This run uses the IHP SG13G2 PDK with a modified .lib file. The gates' delay, capacitance and power values were changed, so the results differ from those of the original IHP SG13G2. The other PDK files (.lef, .gds, wire RC) are unchanged.

File: src/rtl/mux4_rr_arbiter_if.sv
// Bundle of request, data and handshake signals between four requesters,
// the round-robin arbiter and its single downstream consumer.
// master: requester/consumer side; slave: the arbiter itself.
interface mux4_rr_arbiter_if #(
  parameter int WIDTH = 32
);
  logic [3:0]       req;
  logic [WIDTH-1:0] data_a;
  logic [WIDTH-1:0] data_b;
  logic [WIDTH-1:0] data_c;
  logic [WIDTH-1:0] data_d;
  logic [3:0]       lock;
  logic [3:0]       gnt;
  logic [1:0]       sel;
  logic [3:0]       ack;
  logic             out_valid;
  logic [WIDTH-1:0] out_data;
  logic             out_ready;

  modport master (
    output req, data_a, data_b, data_c, data_d, lock, out_ready,
    input  gnt, sel, ack, out_valid, out_data
  );

  modport slave (
    input  req, data_a, data_b, data_c, data_d, lock, out_ready,
    output gnt, sel, ack, out_valid, out_data
  );
endinterface

File: src/rtl/mux4_rr_arbiter.sv
// Round-robin arbiter/sequencer for a shared 4-to-1 datapath mux.
// Grants one requester at a time and passes its word downstream over a
// valid/ready handshake with no bubble between back-to-back transfers.
// Optional burst locking is compiled in with the ARB_LOCK_EN macro.
module mux4_rr_arbiter #(
  parameter int WIDTH     = 32,
  parameter int MAX_BURST = 8
) (
  input  logic               clk,
  input  logic               rst_n,
  mux4_rr_arbiter_if.slave   bus
);

  typedef enum logic {IDLE, BUSY} state_t;

  state_t     state_q, state_d;
  logic [3:0] gnt_q, gnt_d;
  logic [1:0] sel_q, sel_d;
  logic       valid_q, valid_d;
  logic [1:0] last_q, last_d;

  logic       accept;
  logic [3:0] others;
  logic [1:0] pick_idle;
  logic [1:0] pick_next;

  // First requester at or after ptr+1 (wrapping) whose bit in r is set.
  function automatic logic [1:0] rr_pick(input logic [3:0] r, input logic [1:0] ptr);
    logic [1:0] idx;
    logic [1:0] win;
    logic       found;
    win   = ptr;
    found = 1'b0;
    for (int k = 1; k <= 4; k++) begin
      idx = ptr + 2'(k);
      if (!found && r[idx]) begin
        win   = idx;
        found = 1'b1;
      end
    end
    return win;
  endfunction

  assign accept    = valid_q & bus.out_ready;
  assign others    = bus.req & ~gnt_q;
  assign pick_idle = rr_pick(bus.req, last_q);
  assign pick_next = rr_pick(others, sel_q);

`ifdef ARB_LOCK_EN
  logic [7:0] cnt_q, cnt_d;
  logic       keep_burst;

  assign keep_burst = bus.lock[sel_q] && (({1'b0, cnt_q} + 9'd1) < 9'(MAX_BURST));
`else
  logic unused_lock;

  assign unused_lock = ^{bus.lock, 8'(MAX_BURST)};
`endif

  // Next-state logic: idle pick, hold while stalled, re-arbitrate on accept,
  // release on an owner dropping its request without an accept.
  always_comb begin
    state_d = state_q;
    gnt_d   = gnt_q;
    sel_d   = sel_q;
    valid_d = valid_q;
    last_d  = last_q;
`ifdef ARB_LOCK_EN
    cnt_d   = cnt_q;
`endif
    case (state_q)
      IDLE: begin
        if (|bus.req) begin
          gnt_d   = 4'b0001 << pick_idle;
          sel_d   = pick_idle;
          valid_d = 1'b1;
          state_d = BUSY;
        end
      end
      BUSY: begin
        if (accept) begin
`ifdef ARB_LOCK_EN
          if (keep_burst) begin
            cnt_d = cnt_q + 8'd1;
          end else begin
            cnt_d  = 8'd0;
`endif
            last_d = sel_q;
            if (|others) begin
              gnt_d   = 4'b0001 << pick_next;
              sel_d   = pick_next;
              valid_d = 1'b1;
            end else begin
              gnt_d   = 4'b0000;
              valid_d = 1'b0;
              state_d = IDLE;
            end
`ifdef ARB_LOCK_EN
          end
`endif
        end else if (!bus.req[sel_q]) begin
          gnt_d   = 4'b0000;
          valid_d = 1'b0;
          state_d = IDLE;
`ifdef ARB_LOCK_EN
          cnt_d   = 8'd0;
`endif
        end
      end
      default: begin
        state_d = IDLE;
        gnt_d   = 4'b0000;
        valid_d = 1'b0;
      end
    endcase
  end

  // State registers; last-served pointer starts at 3 so requester 0 goes first.
  always_ff @(posedge clk or negedge rst_n) begin
    if (!rst_n) begin
      state_q <= IDLE;
      gnt_q   <= 4'b0000;
      sel_q   <= 2'b00;
      valid_q <= 1'b0;
      last_q  <= 2'd3;
`ifdef ARB_LOCK_EN
      cnt_q   <= 8'd0;
`endif
    end else begin
      state_q <= state_d;
      gnt_q   <= gnt_d;
      sel_q   <= sel_d;
      valid_q <= valid_d;
      last_q  <= last_d;
`ifdef ARB_LOCK_EN
      cnt_q   <= cnt_d;
`endif
    end
  end

  assign bus.gnt       = gnt_q;
  assign bus.sel       = sel_q;
  assign bus.out_valid = valid_q;
  assign bus.ack       = gnt_q & {4{accept}};

  // Output word mux; forced to zero whenever no word is being presented.
  always_comb begin
    bus.out_data = '0;
    if (valid_q) begin
      case (sel_q)
        2'd0:    bus.out_data = bus.data_a;
        2'd1:    bus.out_data = bus.data_b;
        2'd2:    bus.out_data = bus.data_c;
        default: bus.out_data = bus.data_d;
      endcase
    end
  end

endmodule

File: src/flat_wrapper.sv
// flat-port wrapper written by rule: the top's interface ports become plain ports
module mux4_rr_arbiter_flat 
#(
  parameter int WIDTH     = 32,
  parameter int MAX_BURST = 8
)
  (clk, rst_n, bus_req, bus_data_a, bus_data_b, bus_data_c, bus_data_d, bus_lock, bus_out_ready, bus_gnt, bus_sel, bus_ack, bus_out_valid, bus_out_data);
  mux4_rr_arbiter_if #(.WIDTH(WIDTH)) bus_i ();
  input  logic clk;
  input  logic rst_n;
  input wire logic [$bits(bus_i.req)-1:0] bus_req;
  input wire logic [$bits(bus_i.data_a)-1:0] bus_data_a;
  input wire logic [$bits(bus_i.data_b)-1:0] bus_data_b;
  input wire logic [$bits(bus_i.data_c)-1:0] bus_data_c;
  input wire logic [$bits(bus_i.data_d)-1:0] bus_data_d;
  input wire logic [$bits(bus_i.lock)-1:0] bus_lock;
  input wire logic [$bits(bus_i.out_ready)-1:0] bus_out_ready;
  output wire logic [$bits(bus_i.gnt)-1:0] bus_gnt;
  output wire logic [$bits(bus_i.sel)-1:0] bus_sel;
  output wire logic [$bits(bus_i.ack)-1:0] bus_ack;
  output wire logic [$bits(bus_i.out_valid)-1:0] bus_out_valid;
  output wire logic [$bits(bus_i.out_data)-1:0] bus_out_data;
  assign bus_i.req = bus_req;
  assign bus_i.data_a = bus_data_a;
  assign bus_i.data_b = bus_data_b;
  assign bus_i.data_c = bus_data_c;
  assign bus_i.data_d = bus_data_d;
  assign bus_i.lock = bus_lock;
  assign bus_i.out_ready = bus_out_ready;
  assign bus_gnt = bus_i.gnt;
  assign bus_sel = bus_i.sel;
  assign bus_ack = bus_i.ack;
  assign bus_out_valid = bus_i.out_valid;
  assign bus_out_data = bus_i.out_data;
  mux4_rr_arbiter #(.WIDTH(WIDTH), .MAX_BURST(MAX_BURST)) u_core (.clk(clk), .rst_n(rst_n), .bus(bus_i));
endmodule
File: config.mk
export PLATFORM = ihp-sg13g2
export DESIGN_NAME = mux4_rr_arbiter_flat
export DESIGN_NICKNAME = d
export VERILOG_FILES = /design/src/rtl/mux4_rr_arbiter_if.sv /design/src/rtl/mux4_rr_arbiter.sv /design/src/flat_wrapper.sv
export SDC_FILE = /design/constraint.sdc
export NUM_CORES = 1
export LEC_CHECK = 0
export ABC_AREA = 1
export BUFFER_PORTS_ARGS = -buffer_cell sg13g2_buf_2
export CORE_ASPECT_RATIO = 0.7
export CORE_MARGIN = 35
export CORE_UTILIZATION = 39
export CTS_CLUSTER_DIAMETER = 200
export DETAILED_ROUTE_END_ITERATION = 8
export LIB_FILES = /design/modified/sg13g2_stdcell_typ_1p20V_25C.lib
export PLACE_DENSITY_LB_ADDON = 0.15
export SLEW_MARGIN = 30
export SYNTH_ARGS = -nofsm -noshare
export SYNTH_HDL_FRONTEND = slang
export SYNTH_SLANG_ARGS = --single-unit
File: constraint.sdc
create_clock -name clk -period 0.8 [get_ports clk]
set_input_delay 0.2 -clock clk [delete_from_list [all_inputs] [get_ports clk]]
set_output_delay 0.2 -clock clk [all_outputs]
set_load 0.02 [all_outputs]
File: ihp-sg13g2_excerpts/config.mk
# From ihp-sg13g2/config.mk (excerpt)
# The design's config.mk overrides what is set with ?=.
export DONT_USE_CELLS += \
sg13g2_lgcp_1 \
sg13g2_sighold \
sg13g2_slgcp_1 \
sg13g2_dfrbp_2
export IO_PLACER_V ?= Metal2
export IO_PLACER_H ?= Metal3
export MIN_ROUTING_LAYER    ?= Metal2
export MAX_ROUTING_LAYER    ?= Metal5
File: ihp-sg13g2_excerpts/tech.lef
# From ihp-sg13g2/lef/sg13g2_tech.lef (excerpt)
LAYER Metal2
  TYPE ROUTING ;
  DIRECTION VERTICAL ;
  PITCH 0.48 ;
  WIDTH 0.20 ;
END Metal2
LAYER Metal3
  TYPE ROUTING ;
  DIRECTION HORIZONTAL ;
  PITCH 0.42 ;
  WIDTH 0.20 ;
END Metal3
LAYER Metal4
  TYPE ROUTING ;
  DIRECTION VERTICAL ;
  PITCH 0.48 ;
  WIDTH 0.20 ;
END Metal4
LAYER Metal5
  TYPE ROUTING ;
  DIRECTION HORIZONTAL ;
  PITCH 0.42 ;
  WIDTH 0.20 ;
END Metal5
# From ihp-sg13g2/lef/sg13g2_stdcell.lef (excerpt)
SITE CoreSite
  CLASS CORE ;
  SIZE 0.48 BY 3.78 ;
END CoreSite
File: ihp-sg13g2_excerpts/setRC.tcl
# From ihp-sg13g2/setRC.tcl (excerpt)
# kohm/um and pF/um, for estimates until the routed wires are extracted.
set_layer_rc -layer Metal2 -resistance 2.53519E-03 -capacitance 1.69121E-04
set_layer_rc -layer Metal3 -resistance 1.54329E-03 -capacitance 1.82832E-04
set_layer_rc -layer Metal4 -resistance 6.31424E-04 -capacitance 1.66454E-04
set_layer_rc -layer Metal5 -resistance 6.84051E-04 -capacitance 8.57431E-05
set_wire_rc -signal -resistance 2.07259E-03 -capacitance 1.73072E-04
set_wire_rc -clock -resistance 2.48603E-03 -capacitance 1.44812E-04
File: ihp-sg13g2_excerpts/modified/cells.lib
/* modified .lib (not the original values) */
/* An excerpt, not the whole library; the values are the modified ones that the flow read. It holds,
   for a selection of cell families, the type with the most total area after synthesis. It also
   covers part of the worst setup path after layout. Some of that path's arcs have their delay
   table, with only the index points near the path's slews and loads. Where several tables fit an
   arc's edges, the slowest sets its delay; tables that set no delay on this path are left out.
   Further tables are examples, with their first few index points only. Everything else is left out.
   */
/* /design/modified/sg13g2_stdcell_typ_1p20V_25C.lib (modified) */
library (sg13g2_stdcell_typ_1p20V_25C) {
  delay_model : table_lookup;
  capacitive_load_unit (1,pf);
  leakage_power_unit : "1pW";
  time_unit : "1ns";
  voltage_unit : "1V";
  input_threshold_pct_fall : 50;
  input_threshold_pct_rise : 50;
  nom_voltage : 1.2;
  output_threshold_pct_fall : 50;
  output_threshold_pct_rise : 50;
  slew_lower_threshold_pct_fall : 20;
  slew_lower_threshold_pct_rise : 20;
  slew_upper_threshold_pct_fall : 80;
  slew_upper_threshold_pct_rise : 80;
  power_lut_template (POWER_7x7ds1) {
    variable_1 : input_transition_time;
    variable_2 : total_output_net_capacitance;
  }
  lu_table_template (TIMING_DELAY_7x7ds1) {
    variable_1 : input_net_transition;
    variable_2 : total_output_net_capacitance;
  }
  power_lut_template (passive_POWER_7x1ds1) {
    variable_1 : input_transition_time;
  }
  cell (sg13g2_a221oi_1) {
    area : 14.5152;
    cell_leakage_power : 88.3994;
    pin (Y) {
      direction : "output";
      function : "!((A1*A2)+(B1*B2)+C1)";
      timing () {
        related_pin : "C1";
        timing_sense : negative_unate;
        timing_type : combinational;
        when : "(!A1 * !A2 * B1 * !B2)";
        cell_fall (TIMING_DELAY_7x7ds1) {
          index_1 ("0.0186, 0.0966");
          index_2 ("0.001, 0.0234");
          values ( \
            "0.0188746, 0.0574943", \
            "0.0376847, 0.0924315" \
          );
        }
      }
      internal_power () {
        related_pin : "C1";
        rise_power (POWER_7x7ds1) {
          index_1 ("0.0186, 0.0966, 0.174");
          index_2 ("0.001, 0.0234, 0.039");
          values ( \
            "0.00254203, 0.00275516, 0.00275587", \
            "0.00244429, 0.00259215, 0.00261574", \
            "0.0025361, 0.00259553, 0.00257515" \
          );
        }
      }
    }
    pin (A1) {
      direction : "input";
      capacitance : 0.00355986;
    }
    pin (A2) {
      direction : "input";
      capacitance : 0.00360296;
    }
    pin (B1) {
      direction : "input";
      capacitance : 0.00350944;
    }
    pin (B2) {
      direction : "input";
      capacitance : 0.00362471;
    }
    pin (C1) {
      direction : "input";
      capacitance : 0.00342708;
    }
  }
  cell (sg13g2_buf_1) {
    area : 7.2576;
    cell_leakage_power : 66.1902;
    pin (X) {
      direction : "output";
      function : "A";
    }
    pin (A) {
      direction : "input";
      capacitance : 0.00269343;
    }
  }
  cell (sg13g2_buf_8) {
    area : 23.5872;
    pin (X) {
      direction : "output";
      function : "A";
      timing () {
        related_pin : "A";
        timing_sense : positive_unate;
        timing_type : combinational;
        cell_fall (TIMING_DELAY_7x7ds1) {
          index_1 ("0.0186, 0.0966, 0.174");
          index_2 ("0.001, 0.1872");
          values ( \
            "0.0403461, 0.0822938", \
            "0.0641267, 0.106849", \
            "0.0799597, 0.124067" \
          );
        }
      }
    }
    pin (A) {
      direction : "input";
      capacitance : 0.0101933;
    }
  }
  cell (sg13g2_dfrbpq_1) {
    area : 48.9888;
    cell_leakage_power : 377.782;
    pin (Q) {
      direction : "output";
      function : "IQ";
    }
    pin (CLK) {
      direction : "input";
      capacitance : 0.00357289;
      internal_power () {
        rise_power (passive_POWER_7x1ds1) {
          index_1 ("0.0186, 0.0966, 0.174");
          values ( \
            "0.00883744, 0.0085284, 0.00854952" \
          );
        }
      }
    }
    pin (D) {
      direction : "input";
      capacitance : 0.00183131;
    }
    pin (RESET_B) {
      direction : "input";
      capacitance : 0.00656179;
    }
    ff (IQ,IQN) {
      clear : "RESET_B'";
      clocked_on : "CLK";
      next_state : "D";
    }
  }
  cell (sg13g2_dfrbpq_2) {
    area : 50.8032;
    pin (Q) {
      direction : "output";
      function : "IQ";
      timing () {
        related_pin : "CLK";
        timing_sense : non_unate;
        timing_type : rising_edge;
        cell_fall (TIMING_DELAY_7x7ds1) {
          index_1 ("0.0186, 0.0966");
          index_2 ("0.001, 0.0468");
          values ( \
            "0.0884019, 0.12146", \
            "0.108318, 0.141337" \
          );
        }
      }
    }
    pin (CLK) {
      direction : "input";
      capacitance : 0.00358499;
    }
    pin (D) {
      direction : "input";
      capacitance : 0.00183603;
    }
    pin (RESET_B) {
      direction : "input";
      capacitance : 0.00661863;
    }
    ff (IQ,IQN) {
      clear : "RESET_B'";
      clocked_on : "CLK";
      next_state : "D";
    }
  }
  cell (sg13g2_inv_1) {
    area : 5.4432;
    cell_leakage_power : 41.5821;
    pin (Y) {
      direction : "output";
      function : "!(A)";
      timing () {
        related_pin : "A";
        timing_sense : negative_unate;
        timing_type : combinational;
        cell_rise (TIMING_DELAY_7x7ds1) {
          index_1 ("0.0186, 0.0966, 0.174");
          index_2 ("0.001, 0.0234");
          values ( \
            "0.0185082, 0.0764072", \
            "0.0358501, 0.114641", \
            "0.0445134, 0.144927" \
          );
        }
      }
    }
    pin (A) {
      direction : "input";
      capacitance : 0.00275275;
    }
  }
  cell (sg13g2_nand2_1) {
    area : 7.2576;
    cell_leakage_power : 62.5591;
    pin (Y) {
      direction : "output";
      function : "!(A*B)";
      internal_power () {
        related_pin : "B";
        rise_power (POWER_7x7ds1) {
          index_1 ("0.0186, 0.0966");
          index_2 ("0.001, 0.0234");
          values ( \
            "0.00168797, 0.00181564", \
            "0.00155596, 0.00169785" \
          );
        }
      }
    }
    pin (A) {
      direction : "input";
      capacitance : 0.00331882;
    }
    pin (B) {
      direction : "input";
      capacitance : 0.00342484;
    }
  }
  cell (sg13g2_nand2_2) {
    area : 10.8864;
    pin (Y) {
      direction : "output";
      function : "!(A*B)";
      timing () {
        related_pin : "A";
        timing_sense : negative_unate;
        timing_type : combinational;
        cell_fall (TIMING_DELAY_7x7ds1) {
          index_1 ("0.0186, 0.0966, 0.174");
          index_2 ("0.001, 0.0468");
          values ( \
            "0.015545, 0.0719527", \
            "0.027252, 0.0951356", \
            "0.0338573, 0.115272" \
          );
        }
      }
    }
    pin (A) {
      direction : "input";
      capacitance : 0.00643036;
    }
    pin (B) {
      direction : "input";
      capacitance : 0.0065701;
    }
  }
  cell (sg13g2_nor2_1) {
    area : 7.2576;
    cell_leakage_power : 82.0943;
    pin (Y) {
      direction : "output";
      function : "!(A+B)";
    }
    pin (A) {
      direction : "input";
      capacitance : 0.00374004;
    }
    pin (B) {
      direction : "input";
      capacitance : 0.00359044;
    }
  }
  cell (sg13g2_nor2_2) {
    area : 10.8864;
    pin (Y) {
      direction : "output";
      function : "!(A+B)";
      timing () {
        related_pin : "A";
        timing_sense : negative_unate;
        timing_type : combinational;
        cell_rise (TIMING_DELAY_7x7ds1) {
          index_1 ("0.0186, 0.0966");
          index_2 ("0.001, 0.0234, 0.039");
          values ( \
            "0.0260004, 0.070094, 0.10003", \
            "0.0414005, 0.0903527, 0.120814" \
          );
        }
      }
    }
    pin (A) {
      direction : "input";
      capacitance : 0.00713808;
    }
    pin (B) {
      direction : "input";
      capacitance : 0.00689331;
    }
  }
  cell (sg13g2_o21ai_1) {
    area : 9.072;
    cell_leakage_power : 62.0536;
    pin (Y) {
      direction : "output";
      function : "!((A1+A2)*B1)";
      timing () {
        related_pin : "B1";
        timing_sense : negative_unate;
        timing_type : combinational;
        when : "(!A1 * A2)";
        cell_rise (TIMING_DELAY_7x7ds1) {
          index_1 ("0.0186, 0.0966");
          index_2 ("0.001, 0.0234, 0.039");
          values ( \
            "0.0175616, 0.0695882, 0.104621", \
            "0.0334946, 0.0986615, 0.134456" \
          );
        }
      }
    }
    pin (A1) {
      direction : "input";
      capacitance : 0.00438302;
    }
    pin (A2) {
      direction : "input";
      capacitance : 0.00434278;
    }
    pin (B1) {
      direction : "input";
      capacitance : 0.00417252;
    }
  }
  cell (sg13g2_xnor2_1) {
    area : 14.5152;
    cell_leakage_power : 173.343;
    pin (Y) {
      direction : "output";
      function : "!(A^B)";
      timing () {
        related_pin : "A";
        timing_sense : non_unate;
        timing_type : combinational;
        cell_rise (TIMING_DELAY_7x7ds1) {
          index_1 ("0.0186, 0.0966");
          index_2 ("0.001, 0.0234, 0.039");
          values ( \
            "0.0326377, 0.111849, 0.165808", \
            "0.0491627, 0.13115, 0.185327" \
          );
        }
      }
    }
    pin (A) {
      direction : "input";
      capacitance : 0.00787051;
    }
    pin (B) {
      direction : "input";
      capacitance : 0.00712363;
    }
  }
}
(results with the modified .lib)
### Use of the excerpt's cells after synthesis

Cells by type
* nand2_1: count 105, area of all instances 762.0 um^2
* dfrbpq_1: count 10, area of all instances 489.9 um^2
* a221oi_1: count 33, area of all instances 479.0 um^2
* o21ai_1: count 42, area of all instances 381.0 um^2
* nor2_1: count 47, area of all instances 341.1 um^2
* inv_1: count 52, area of all instances 283.0 um^2
* buf_1: count 13, area of all instances 94.3 um^2
* nand2_2: count 7, area of all instances 76.2 um^2
* buf_8: count 3, area of all instances 70.8 um^2
* nor2_2: count 4, area of all instances 43.5 um^2
* xnor2_1: count 1, area of all instances 14.5 um^2
* other types (11): count 35, area of all instances 406.4 um^2
* total: count 352, area of all instances 3441.9 um^2

### Slew, load and delay along the final worst setup path

With extracted wires. A load is pins plus wire; the timer also models wire resistance, so a delay can differ from the table's value at that load.

* path kind: reg-to-output
* launch clock arrival: 0.1062 ns

Arcs
* dfrbpq_2: pins CLK -> Q, edges rise -> fall, wire delay to the input 0.0000 ns, input slew 0.0268 ns, output load 0.0109 pF, cell delay 0.0976 ns, arrival at the output 0.2038 ns
* buf_8: pins A -> X, edges fall -> fall, wire delay to the input 0.0001 ns, input slew 0.0160 ns, output load 0.0667 pF, cell delay 0.0538 ns, arrival at the output 0.2576 ns
* nor2_2: pins A -> Y, edges fall -> rise, wire delay to the input 0.0010 ns, input slew 0.0252 ns, output load 0.0184 pF, cell delay 0.0618 ns, arrival at the output 0.3204 ns
* buf_2: pins A -> X, edges rise -> rise, wire delay to the input 0.0001 ns, input slew 0.0619 ns, output load 0.0267 pF, cell delay 0.0744 ns, arrival at the output 0.3949 ns
* buf_8: pins A -> X, edges rise -> rise, wire delay to the input 0.0004 ns, input slew 0.0414 ns, output load 0.0306 pF, cell delay 0.0502 ns, arrival at the output 0.4454 ns
* nand2_2: pins A -> Y, edges rise -> fall, wire delay to the input 0.0004 ns, input slew 0.0184 ns, output load 0.0094 pF, cell delay 0.0258 ns, arrival at the output 0.4716 ns
* o21ai_1: pins B1 -> Y, edges fall -> rise, wire delay to the input 0.0002 ns, input slew 0.0216 ns, output load 0.0105 pF, cell delay 0.0404 ns, arrival at the output 0.5121 ns
* a221oi_1: pins C1 -> Y, edges rise -> fall, wire delay to the input 0.0002 ns, input slew 0.0903 ns, output load 0.0089 pF, cell delay 0.0549 ns, arrival at the output 0.5672 ns
* nor2_2: pins A -> Y, edges fall -> rise, wire delay to the input 0.0001 ns, input slew 0.0708 ns, output load 0.0040 pF, cell delay 0.0425 ns, arrival at the output 0.6098 ns
* buf_2: pins A -> X, edges rise -> rise, wire delay to the input 0.0000 ns, input slew 0.0297 ns, output load 0.0269 pF, cell delay 0.0645 ns, arrival at the output 0.6743 ns

* data arrival time: 0.6748 ns
* required time: 0.6000 ns
* path slack: -0.0748 ns

(results with the modified .lib)
==> impl_results.md <==
- Worst hold path depth: 2
- CP endpoint kind: primary output
- First-pass GRT wire length: 23600 um
- Max-fanout violation count: 0
- Number of I/O pins: 182
- CTS root buf: buf_4
- Setup-failing EPs final: 32
- Die width: 182 um
- Total Die Area: 0.0271 mm^2
- Synthesized cell area: 0.00344 mm^2
- Worst slack, placed: -10.5 ps
- Number of global-route vias before repair: 3051
- Max cap viols: 0
- TritonCTS Buffers: 3
- Clk buf depth: 2
- Worst setup SP type: flop
- CP Class: reg2out
- Flop2flop setup slack: 30 ps
- Clk Latency, worst-skew pair: 110 ps
- Post-Route WL: 17100 um
- Yosys cell types: 22
- Crit path time final: 875 ps
- Post-Syn Area per Cell: 9.78 um^2
- DR iter-0 viols: 244
- Area leader, netlist: nand2_1
- Count of input and output buffers: 177
- GR Overflow Total: 0
- CTS H-tree depth: 1
- Initial antenna violation count: 0
- Via density: 5.43
- Tightest Pin Transition: 154 ps
- Core footprint: 0.00846 mm^2
- DP HPWL: 15000 um
- Leak: 142 nW
- CTS tree: built
- CP Max Fanout: 6
- Post-synth top area share: 0.221
- Worst EP arrival: 670 ps
- Routed len/inst: 29.8 um
- Final Hold Violating Endpoints: 0
- Final #Nets: 716
- Initial Util: 0.407
- Max-slew violations: 0
- Layout Skew: 4.13 ps
- FP Rows: 20
- Synth Instances: 352
- Synth-to-Final Area Change: 75.1%
- Diodes inserted: 0
- Remaining routing DRC violations: 0
- Sequential area share after synthesis: 0.142
- RSZ-0062 raised after global routing: yes
- Setup WS post-layout: -74.8 ps
- Synth Flop Type: dfrbpq_1
- Syn_nets: 491
- RePlAce Congestion: 0.613
- Maximum clock rate: 1140 MHz
- DR pass1 iterations: 4
- Tap cells: 0
- Failing checks: setup timing
- Total power: 9.70 mW
- Final Cycle Share: 1.09
- HP Class: reg2reg
- Worst slew margin: 0.938
- Worst r2r path cells: 17
- Critical Path RT: 600 ps
- Final ANT Viol Nets: 0
- Yosys reg bits: 10
- Most common cell in the netlist: nand2_1
- Synth top cells by count: nand2_1 (105), inv_1 (52), nor2_1 (47)
- Synth Warn #: 1
- Largest net degree at the start of global routing: 9
- Status: finished, violations left
- Ranking of synthesized cells by area: nand2_1 (22%), dfrbpq_1 (14%), a221oi_1 (14%), o21ai_1 (11%), nor2_1 (9.9%)
- GRT Util Overall: 0.0792
- Clock slew at reported path FFs: 30 ps
- Die H: 149 um
- PwrDens: 1610 mW/mm^2
- Clock sinks: 10
- VDD IR-drop max: 32100 uV
- Fraction of layout cells with a size suffix above 1: 0.477
- Via count: 3125
sequential cells by signal (all words and copies together) (netlist names):
| register | count |
|---|---|
| u_core.bus.sel | 2 |
| u_core.bus.gnt | 4 |
| u_core.state_q | 1 |
| u_core.last_q | 2 |
| u_core.bus.out_valid | 1 |
worst max-delay path, cell delays in order, from the launching register on:
cell and delay [ps]:
dfrbpq_2 100, buf_8 50, nor2_2 60, buf_2 70
buf_8 50, nand2_2 30, o21ai_1 40, a221oi_1 50
nor2_2 40, buf_2 60
final timing paths:
| path | startpoint | end |
|---|---|---|
| min reg2reg | u_core.bus.gnt[0] | u_core.bus.gnt[0] |
| min | u_core.bus.gnt[0] | u_core.bus.gnt[0] |
| max | u_core.bus.sel[0] | bus_out_data[25] |
| max in group asynchronous | rst_n | u_core.bus.gnt[2] |
| min in group asynchronous | rst_n | u_core.bus.sel[1] |
| max reg2reg | u_core.bus.sel[0] | u_core.bus.gnt[0] |
per-layer routing:
layer / up-vias / GRT usage / wire, um
Metal4: 0 / 0 / 708
Metal3: 103 / 0.126 / 7440
Metal5: - / 0 / 0
Metal2: 1416 / 0.198 / 8970
Metal1: 1606 / - / -
cells by family (layout without fill, tap and decap cells):
family,Yosys count,in the layout,synth area share
AO/OA/AOI/OAI,75,75,0.250
buffers and inverters,75,298,0.168
XOR/XNOR,1,1,0.00422
AND/OR/NAND/NOR,191,191,0.435
flip-flops,10,10,0.142
layout make-up:
class | instances | area [um^2]
clock buffers | 3 | 43.5
fillers | 448 | 2430
repair buffers | 237 | 2590
inverters | 58 | 381
flip-flops and latches | 10 | 494
multi-input cells | 267 | 2520
per-stage QoR:
stage / instance area (um^2) / util / hold WS [ps] / setup TNS, ps / cells
final: 6030 / 0.713 / 167 / -1360 / 575
after global routing: 6030 / 0.713 / 182 / -2880 / 575
after CTS: 5860 / 0.694 / 170 / -1330 / 577
after detailed placement: 5340 / 0.631 / 165 / -27.0 / 558
after global placement: 5340 / 0.631 / 164 / 0 / 558
after floorplan: 3520 / - / 168 / -7.16 / 352
placed cells by master, fill, tap and decap left out:
master | netlist | routed
dfrbpq_2 | 0 | 2
inv_2 | 3 | 3
nand2_1 | 105 | 88
inv_8 | 1 | 2
nand3b_1 | 1 | 1
inv_1 | 52 | 51
nor3_1 | 1 | 1
dfrbpq_1 | 10 | 8
nand2_2 | 7 | 24
o21ai_1 | 42 | 42
xnor2_1 | 1 | 1
buf_16 | 1 | 2
inv_4 | 1 | 1
buf_2 | 0 | 173
nor2_2 | 4 | 26
a221oi_1 | 33 | 33
nand2b_1 | 5 | 4
buf_4 | 0 | 8
buf_1 | 13 | 30
nor2b_2 | 2 | 2
nand3_1 | 17 | 17
inv_16 | 1 | 1
buf_8 | 3 | 27
nor2_1 | 47 | 25
nand2b_2 | 2 | 3
what timing repair did:
item | 4_1_cts | 5_1_grt
setup buffers | 16 | 1
pin swaps | 33 | 10
resized for setup | 43 | 30
hold buffers | 0 | 0
setup endpoints to repair | 32 | 38
power breakdown:
group	internal (mW)	switching, mW	total [mW]
clock network	0.130	0.136	0.267
logic	3.60	4.84	8.44
registers	0.814	0.172	0.986
total	4.55	5.15	9.70
Note: power is estimated with default switching activity, not from simulation.
